<file path="src/rtl/par2ser_pkg.sv">
// Shared constants for the serial-link blocks: FSM encodings, default word width,
// and the bit-counter width helper.
package par2ser_pkg;

    localparam int WIDTH_DEFAULT = 8;

    typedef enum logic {
        IDLE  = 1'b0,
        SHIFT = 1'b1
    } state_t;

    // Counter must hold WIDTH-1; never narrower than one bit.
    function automatic int cnt_width(input int w);
        return (w > 2) ? $clog2(w) : 1;
    endfunction

endpackage

</file>
<file path="src/rtl/par2ser_if.sv">
// Parallel load handshake plus serial output bundle between a word producer and par2ser.
// No latency of its own; ready is the only backpressure signal carried here.
interface par2ser_if #(
    parameter int WIDTH = par2ser_pkg::WIDTH_DEFAULT
);
    logic [WIDTH-1:0] din;
    logic             load;
    logic             ready;
    logic             sout;
    logic             busy;
    logic             done;

    modport master (output din, load, input  ready, sout, busy, done);
    modport slave  (input  din, load, output ready, sout, busy, done);
endinterface

</file>
<file path="src/rtl/par2ser.sv">
// Parallel-to-serial shifter: first bit one cycle after the accepting edge, WIDTH bits/word.
// Backpressure: ready low while shifting except on the last bit; load ignored when not ready.
module par2ser
    import par2ser_pkg::*;
#(
    parameter int WIDTH     = WIDTH_DEFAULT,
    parameter bit MSB_FIRST = 1'b1
) (
    input  logic     clk,
    input  logic     reset,
    par2ser_if.slave bus
);
    localparam int CW = cnt_width(WIDTH);
    localparam logic [CW-1:0] CNT_LAST = CW'(WIDTH - 1);

    state_t           state_q, state_d;
    logic [WIDTH-1:0] sreg_q,  sreg_d;
    logic [CW-1:0]    cnt_q,   cnt_d;
    logic             ready;

    always_ff @(posedge clk) begin
        if (reset) begin
            state_q <= IDLE;
            sreg_q  <= '0;
            cnt_q   <= '0;
        end else begin
            state_q <= state_d;
            sreg_q  <= sreg_d;
            cnt_q   <= cnt_d;
        end
    end

    always_comb begin
        state_d = state_q;
        sreg_d  = sreg_q;
        cnt_d   = cnt_q;
        if (bus.load && ready) begin
            // Covers both a fresh start from IDLE and a gap-free reload on the last bit.
            state_d = SHIFT;
            sreg_d  = bus.din;
            cnt_d   = CNT_LAST;
        end else if (state_q == SHIFT) begin
            if (cnt_q != '0) begin
                cnt_d  = cnt_q - 1'b1;
                sreg_d = MSB_FIRST ? {sreg_q[WIDTH-2:0], 1'b0}
                                   : {1'b0, sreg_q[WIDTH-1:1]};
            end else begin
                state_d = IDLE;
            end
        end
    end

    // Outputs depend only on registered state so load never reaches ready combinationally.
    always_comb begin
        ready    = (state_q == IDLE) || (cnt_q == '0);
        bus.busy = (state_q == SHIFT);
        bus.done = (state_q == SHIFT) && (cnt_q == '0);
        bus.sout = 1'b0;
        if (state_q == SHIFT) begin
            bus.sout = MSB_FIRST ? sreg_q[WIDTH-1] : sreg_q[0];
        end
        bus.ready = ready;
    end

endmodule
</file>
<file path="src/flat_wrapper.sv">
// flat-port wrapper written by rule: the top's interface ports become plain ports
module par2ser_flat import par2ser_pkg::*;
#(
    parameter int WIDTH     = WIDTH_DEFAULT,
    parameter bit MSB_FIRST = 1'b1
)
  (clk, reset, bus_din, bus_load, bus_ready, bus_sout, bus_busy, bus_done);
  par2ser_if #(.WIDTH(WIDTH)) bus_i ();
  input  logic clk;
  input  logic reset;
  input wire logic [$bits(bus_i.din)-1:0] bus_din;
  input wire logic [$bits(bus_i.load)-1:0] bus_load;
  output wire logic [$bits(bus_i.ready)-1:0] bus_ready;
  output wire logic [$bits(bus_i.sout)-1:0] bus_sout;
  output wire logic [$bits(bus_i.busy)-1:0] bus_busy;
  output wire logic [$bits(bus_i.done)-1:0] bus_done;
  assign bus_i.din = bus_din;
  assign bus_i.load = bus_load;
  assign bus_ready = bus_i.ready;
  assign bus_sout = bus_i.sout;
  assign bus_busy = bus_i.busy;
  assign bus_done = bus_i.done;
  par2ser #(.WIDTH(WIDTH), .MSB_FIRST(MSB_FIRST)) u_core (.clk(clk), .reset(reset), .bus(bus_i));
endmodule
</file>
<file path="config.mk">
export PLATFORM = ihp-sg13g2
export DESIGN_NAME = par2ser_flat
export DESIGN_NICKNAME = d
export VERILOG_FILES = /design/src/rtl/par2ser_pkg.sv /design/src/rtl/par2ser_if.sv /design/src/rtl/par2ser.sv /design/src/flat_wrapper.sv
export SDC_FILE = /design/constraint.sdc
export NUM_CORES = 1
export LEC_CHECK = 0
export BUFFER_PORTS_ARGS = -buffer_cell sg13g2_buf_2
export CAP_MARGIN = 20
export CORE_AREA = 22 22 85 88
export CTS_BUF_LIST = sg13g2_buf_8 sg13g2_buf_16
export CTS_CLUSTER_DIAMETER = 150
export DETAILED_ROUTE_END_ITERATION = 7
export DIE_AREA = 0 0 107 110
export GPL_TIMING_DRIVEN = 0
export SLEW_MARGIN = 20
export SYNTH_ARGS = -nofsm -noshare
export SYNTH_HDL_FRONTEND = slang
export SYNTH_SLANG_ARGS = --single-unit
</file>
<file path="constraint.sdc">
create_clock -name clk -period 2.3 [get_ports clk]
set_clock_uncertainty 0.15 [all_clocks]
set_input_delay 0.23 -clock clk [delete_from_list [all_inputs] [get_ports clk]]
set_output_delay 0.23 -clock clk [all_outputs]
set_load 0.05 [all_outputs]
</file>
# Word-level counts from Yosys, hierarchy flattened
# Index checks and enable logic that the tools add are counted.
dict set report word_totals {
  input_bits 11
  out_inout_bits 4
  word_cells 23
  regBits 12
}
dict set report classes {
  reduce_logical 8
  n_bitwise 1
  addsub 1
  mux 10
}
# operator n
set ops {}
lappend ops {{2-to-1 mux 8 bit} 3}
lappend ops {{2-to-1 mux 3 bit} 3}
lappend ops {{2-to-1 mux 1 bit} 4}
lappend ops {{nonzero test 2 bit} 2}
lappend ops {{zero test 3 bit} 1}
lappend ops {{nonzero test 3 bit} 1}
lappend ops {{subtractor 3 x 1 -> 3 bit, second input constant} 1}
lappend ops {{logical AND 1 bit} 2}
lappend ops {{AND reduction 2 bit} 1}
lappend ops {{logical OR 1 bit} 1}
lappend ops {{inverter 1 bit} 1}

# Depth between registers and ports, before layout
# Gate-level depths: netlist of the first run.
dict set report depth {
  depth_word 5
  mapped_depth 4
  mapped_depth_nobuf 3
}

# Worst setup path after synthesis of the first run
# Ideal clock, no wire load.
dict set report synth_timing {
  path_type {flip-flop to output port}
  start {register u_core.state_q (netlist: u_core.bus.busy)}
  end {output bus_done}
  arrival_ns 0.891
  path_slack_ns 1.029
  path_stages_with_launch 4
  t_required_ns 1.920
  n_path_buf 1
  cell_sequence {dfrbpq_1 buf_8 inv_1 nor2_1}
}
dict set report synth_between {
  elab_chain_cells 1
}
# element line_no
set synth_lines {}
lappend synth_lines {{start: declaration} par2ser.sv:16} ;# state_t state_q, state_d;
lappend synth_lines {{start signal: assignment} par2ser.sv:27} ;# state_q <= state_d;
lappend synth_lines {{logical AND 1 bit} par2ser.sv:57} ;# bus.done = (state_q == SHIFT) && (cnt_q == '0);
lappend synth_lines {{end: declaration} flat_wrapper.sv:16} ;# output wire logic [$bits(bus_i.done)-1:0] bus_done;
# No other way between the ends.

# Final worst setup path of the first run
dict set report layout_timing {
  start {register u_core.cnt_q[0]}
  end {output bus_done}
}
dict set report layout_between {
  elab_chain_cells 2
}
# element line_no
set layout_lines {}
lappend layout_lines {{start: declaration} par2ser.sv:18} ;# logic [CW-1:0] cnt_q, cnt_d;
lappend layout_lines {{start signal: assignment} par2ser.sv:29} ;# cnt_q <= cnt_d;
lappend layout_lines {{zero test 3 bit} par2ser.sv:57}
lappend layout_lines {{logical AND 1 bit} par2ser.sv:57}
# No other way between the ends.

==> impl_metrics.toml, run 1 <==
[drt]
ant_nets = 0
metal3_length_um = 834
drt_iter0_drc = 34
drt-total-wl_mm = 2.224
metal4_length_um = 0
drt-metal2-wl_mm = 1.389
vias = 563
drc = 0
viasPerCell = 5.574
top_layer = "Metal3"
post_drt_wl_per_cell_um = 22.02
dr.pass1.iters = 3

[clock_tree]
htreeDepth = 1
holdBufCountCts = 0
cts_resized = 0
cts-root-buf = "buf_8"
cts.sinks = 12
postCtsSetupBuffers = 0
cts_buffers = 3
cts_buffer_depth = 2
path_clk_slew_ps = 30
cts_tree = "done"
clkLatencyLatePin_ps = 130

[grt]
grt_usage = 0.02750
grt_pass1_wl_mm = 3.492
grt_max_degree = 9
antenna_found_initial = 0
grt_pass1_vias = 583
grt-ovfl-total = 0

[floorplan]
core-area_mm2 = 0.004041
die_h_um = 110
die-area_mm2 = 0.01177
chipWidth_um = 107
placement_rows = 17
io_pins = 15
start_util = 0.2887
tapCellCount = 0

[yosys]
yosysSeqAreaShare = 0.5039
syn_area_mm2 = 0.001167
synth_warnings = 1
synth_area_per_cell_um2 = 17.16
ys_seq_elements = 12
synth_cell_types = 19
syn_inst = 68

[timing]
maxSlewViolCount = 0
min_period_ps = 1386
drv_fanout = 0
hold_ws_ps = 96.19
hold_violations = 0
grt_setup_unrepaired = "false"
clock.fmax_mhz = 721.3
fin_setup_tns_ps = 0
worst_slew_pin_slew_ps = 177.4
fin_crit_sh = 0.6028
slew_headroom = 0.9293
finalSetupViolCount = 0

[power]
powerDensity_mw_per_mm2 = 357.3
power_mw = 0.5284
power_leakage_nw = 166.5
peakVddDrop_mv = 3.865

[hold_path]
hold_class = "input port to register"
hold-path-endpoint = "u_core.cnt_q[2]$_SDFFE_PP0P_"
hp-start = "reset"
hold_depth = 2

[finish]
layout-drive-gt1-share = 0.2178
antenna_cells = 0
finalNetCount = 114
fillers = 268
area_growth_pct = 26.75
final_util = 0.3660

[worst_setup_path]
timing.rr.start = "u_core.bus.busy$_SDFF_PP0_"
crit_path_end_kind = "primary output"
r2r_slack_ps = 1170
arrival_ps = 1010
critPathLaunchType = "register"
r2r-end = "u_core.sreg_q[6]$_SDFFE_PP0P_"
reg2reg_depth = 5
cp.required_ps = 1920
criticalPathCategory = "register to primary output"
worstPathMaxFanout = 8

[outcome]
status = "complete, no violations"

[placement]
dp_hpwl_mm = 1.801
routabilityCongestion = 0.4531
portBuffers = 13

[flow_run]
maxCapViolCount = 0
==> cell usage after synthesis <==
cell,count,share of area
dfrbpq_1,12,0.50
a221oi_1,10,0.12
nand2_2,1,0.0093
nor3_2,1,0.014
buf_4,1,0.012
buf_8,2,0.040
nor2_1,11,0.068
nand2_1,2,0.012
o21ai_1,9,0.070
a21o_1,1,0.011
buf_1,1,0.0062
a21oi_1,2,0.016
or3_1,1,0.011
tiehi,1,0.0062
inv_1,3,0.014
and3_1,1,0.011
nand2b_1,7,0.054
buf_2,1,0.0078
and2_1,1,0.0078
==> layout by cell type (no fill, tap or decap) <==
cell type / instances
nand2_2: 1
a21o_1: 1
nor2_1: 11
buf_2: 14
tiehi: 12
o21ai_1: 9
buf_1: 7
buf_8: 5
nand2_1: 2
inv_1: 3
dfrbpq_1: 12
a21oi_1: 2
buf_4: 1
or3_1: 1
and3_1: 1
nand2b_1: 7
nor3_2: 1
a221oi_1: 10
and2_1: 1
==> how the worst max path moves through the flow <==
| stage | startpoint | endpoint | slack [ps] | cells after the start |
|---|---|---|---|---|
| after floorplan | u_core.bus.busy$_SDFF_PP0_ | bus_done | 1030 | 3 |
| after global placement | u_core.cnt_q[0]$_SDFFE_PP0P_ | bus_done | 1210 | 4 |
| after detailed placement | bus_load | u_core.sreg_q[6]$_SDFFE_PP0P_ | 980 | 6 |
| after CTS | u_core.cnt_q[0]$_SDFFE_PP0P_ | bus_done | 910 | 5 |
| after global routing | u_core.cnt_q[0]$_SDFFE_PP0P_ | bus_done | 860 | 5 |
| final | u_core.cnt_q[0]$_SDFFE_PP0P_ | bus_done | 910 | 5 |
==> worst max-delay path, stage by stage, from the launching register on <==
cell and delay, ps:
dfrbpq_1 220, or3_1 190, buf_4 90, buf_1 140, nor2_1 80, buf_2 160
==> cells by family after synthesis <==
group                  Yosys count  share of synthesized area
DFF                             12                     0.5039
buffers and inverters            8                    0.08087
AOI/OAI and AO/OA               22                     0.2208
and+or+nand+nor                 25                     0.1882
other                            1                   0.006221
==> per-stage QoR <==
step | setup WS, ps | cell area, µm² | cells
2_1_floorplan | 1029 | 1246 | 79
3_3_place_gp | 1207 | 1364 | 92
3_5_place_dp | 980.4 | 1408 | 98
4_1_cts | 909.3 | 1479 | 101
5_1_grt | 856.3 | 1479 | 101
6_report | 913.6 | 1479 | 101
==> sequential cells by signal, summed over array words and instances, names as in the netlist <==
register         count
u_core.cnt_q         3
u_core.sreg_q        8
u_core.bus.busy      1
==> final cells by class <==
cell class                      instances  area [µm²]  area share
Buffer                                  5       78.02     0.05276
Clock buffer                            3       70.76     0.04785
Timing Repair Buffer                   19       161.5      0.1092
Tie cell                               12       87.09     0.05890
Sequential cell                        12       587.9      0.3975
Multi-Input combinational cell         47       477.2      0.3227
Inverter                                3       16.33     0.01104
==> where the power goes <==
part / internal (mW) / switching [mW]
registers: 0.305 / 0.00836
logic: 0.0299 / 0.0391
clock network: 0.0961 / 0.0495
total: 0.431 / 0.0970
==> layer usage <==
layer / track usage / vias up
Metal5: 0 / -
Metal1: - / 307
Metal2: 0.07639 / 256
Metal3: 0.03790 / 0
Metal4: 0 / 0
No activity file was read; power rests on OpenSTA's default activity.
==> inputs of run 2 (changes only) <==
Clock period 2.3 ns to 1.3 ns, I/O delays scaled along.
==> run 2 against run 1 <==
- worst hold slack worse by 48 ps
- sequential power is 77% higher
- largest power group unchanged
- critical endpoint unchanged
- count of clock-buffer cells in the layout unchanged
- critical path depth is the same
- via count increased by 2.1%
- routed wire length is 1.1% higher
- sequential share of layout area decreased by 0.77 points
- first-iteration DRC count increased by 5.9%
- non-clock buffer count grew 1
==> impl_metrics.toml, run 2 (synthesized netlist as in run 1, its figures left out) <==
[timing]
min_period_ps = 1237
fin_setup_tns_ps = 0
clock.fmax_mhz = 808.6
maxSlewViolCount = 0
finalSetupViolCount = 0
hold_violations = 0
grt_setup_unrepaired = "false"
slew_headroom = 0.9319
fin_crit_sh = 0.9513
worst_slew_pin_slew_ps = 170.8
drv_fanout = 0

[worst_setup_path]
crit_path_end_kind = "primary output"
arrival_ps = 960
criticalPathCategory = "register to primary output"
cp.required_ps = 1020
worstPathMaxFanout = 8
critPathLaunchType = "register"

[power]
p_clk_frac = 0.275
seqPwrFrac = 0.590
internal-power_mw = 0.7675
power_mw = 0.9402
peakVddDrop_mv = 6.858
swShare = 0.1836
p_switching_mw = 0.1726
pwr-share-comb = 0.135
powerDensity_mw_per_mm2 = 623.6
power_leakage_nw = 165.7

[finish]
register_area_um2 = 587.9
largest_register_ffs = 8
area_growth_pct = 29.24
layout_commonest_cell = "buf_2"
largest_register = "u_core.sreg_q"
fillers = 265
layout-drive-gt1-share = 0.2255
antenna_cells = 0
mostFrequentLayoutCells = "buf_2 (13), dfrbpq_1 (12), tiehi (12)"
multiInputGateArea_um2 = 477.2
finalNetCount = 115

[clock_tree]
cts_buffers = 3
cts_buffer_depth = 2
cts.sinks = 12
cts-root-buf = "buf_8"
postCtsSetupBuffers = 0
htreeDepth = 1
cts_tree = "done"
clkLatencyLatePin_ps = 120
path_clk_slew_ps = 30

[drt]
drt_iter0_drc = 36
drc = 0
drt-total-wl_mm = 2.249
dr.pass1.iters = 4
post_drt_wl_per_cell_um = 22.05
ant_nets = 0
vias = 575
viasPerCell = 5.637

[placement]
dp_hpwl_mm = 1.801
routabilityCongestion = 0.4531
portBuffers = 13

[floorplan]
core-area_mm2 = 0.004041
chipWidth_um = 107
die_h_um = 110
start_util = 0.2887
tapCellCount = 0
die-area_mm2 = 0.01177
placement_rows = 17
io_pins = 15

[hold_path]
hold_class = "input port to register"

[flow_run]
maxCapViolCount = 0

[grt]
grt-ovfl-total = 0
grt_usage = 0.02759
grt_pass1_vias = 589
grt_max_degree = 9
antenna_found_initial = 0
grt_pass1_wl_mm = 3.513

[outcome]
status = "complete, no violations"
[run 2: layer usage]
metal	track usage	share of wire	routed length, µm
Metal2	0.07680	0.61	1371
Metal3	0.03790	0.38	852
Metal4	0	0.011	25
Metal5	0	0	0
[run 2: power groups by stage]
stage          Sequential (mW)  Clock (mW)  Combinational [mW]
3_3_place_gp             0.558           0               0.114
5_1_grt                  0.557       0.274               0.139
6_report                 0.555       0.259               0.127
2_1_floorplan            0.559           0              0.0817
3_5_place_dp             0.559           0               0.121
4_1_cts                  0.555       0.264               0.124
[run 2: layout make-up]
class	instances	area share
plain buffers	5	0.05174
flip-flops and latches	12	0.3899
multi-input cells	47	0.3165
repair buffers	20	0.1264
tie cells	12	0.05776
clock buffers	3	0.04693
inverters	3	0.01083
[run 2: path summary, 6_finish.rpt]
| check | from | to | slack [ps] | depth (start not counted) |
|---|---|---|---|---|
| worst max-delay path | u_core.bus.busy$_SDFF_PP0_ | bus_done | 60 | 5 |
| worst max register to register | u_core.bus.busy$_SDFF_PP0_ | u_core.sreg_q[6]$_SDFFE_PP0P_ | 160 | 5 |
| worst min register to register | u_core.sreg_q[0]$_SDFFE_PP0P_ | u_core.sreg_q[0]$_SDFFE_PP0P_ | 170 | 2 |
| worst min-delay path | bus_din[0] | u_core.sreg_q[0]$_SDFFE_PP0P_ | 50 | 3 |
[run 2: critical path: stages (launching register included)]
cell	delay, ps
dfrbpq_1	200
buf_8	80
buf_1	150
inv_1	170
nor2_1	90
buf_4	140
[run 2: stage by stage]
| stage | hold WS, ps | instances | instance area, µm² | utilization | setup WS [ps] |
|---|---|---|---|---|---|
| 2_1_floorplan | 35.75 | 79 | 1246 | - | 128.7 |
| 3_3_place_gp | 124.5 | 92 | 1364 | 0.3377 | 307.1 |
| 3_5_place_dp | 127.0 | 98 | 1408 | 0.3485 | 80.44 |
| 4_1_cts | 50.84 | 102 | 1495 | 0.3700 | 9.283 |
| 5_1_grt | 63.48 | 102 | 1508 | 0.3731 | 1.268 |
| 6_report | 48.41 | 102 | 1508 | 0.3731 | 63.33 |
[run 2: timing repair]
item | CTS | global route
hold buffers | 1 | 0
endpoints found under the hold margin | 2 | 0
endpoints found under the setup margin | 0 | 2
gates resized for setup | 0 | 3
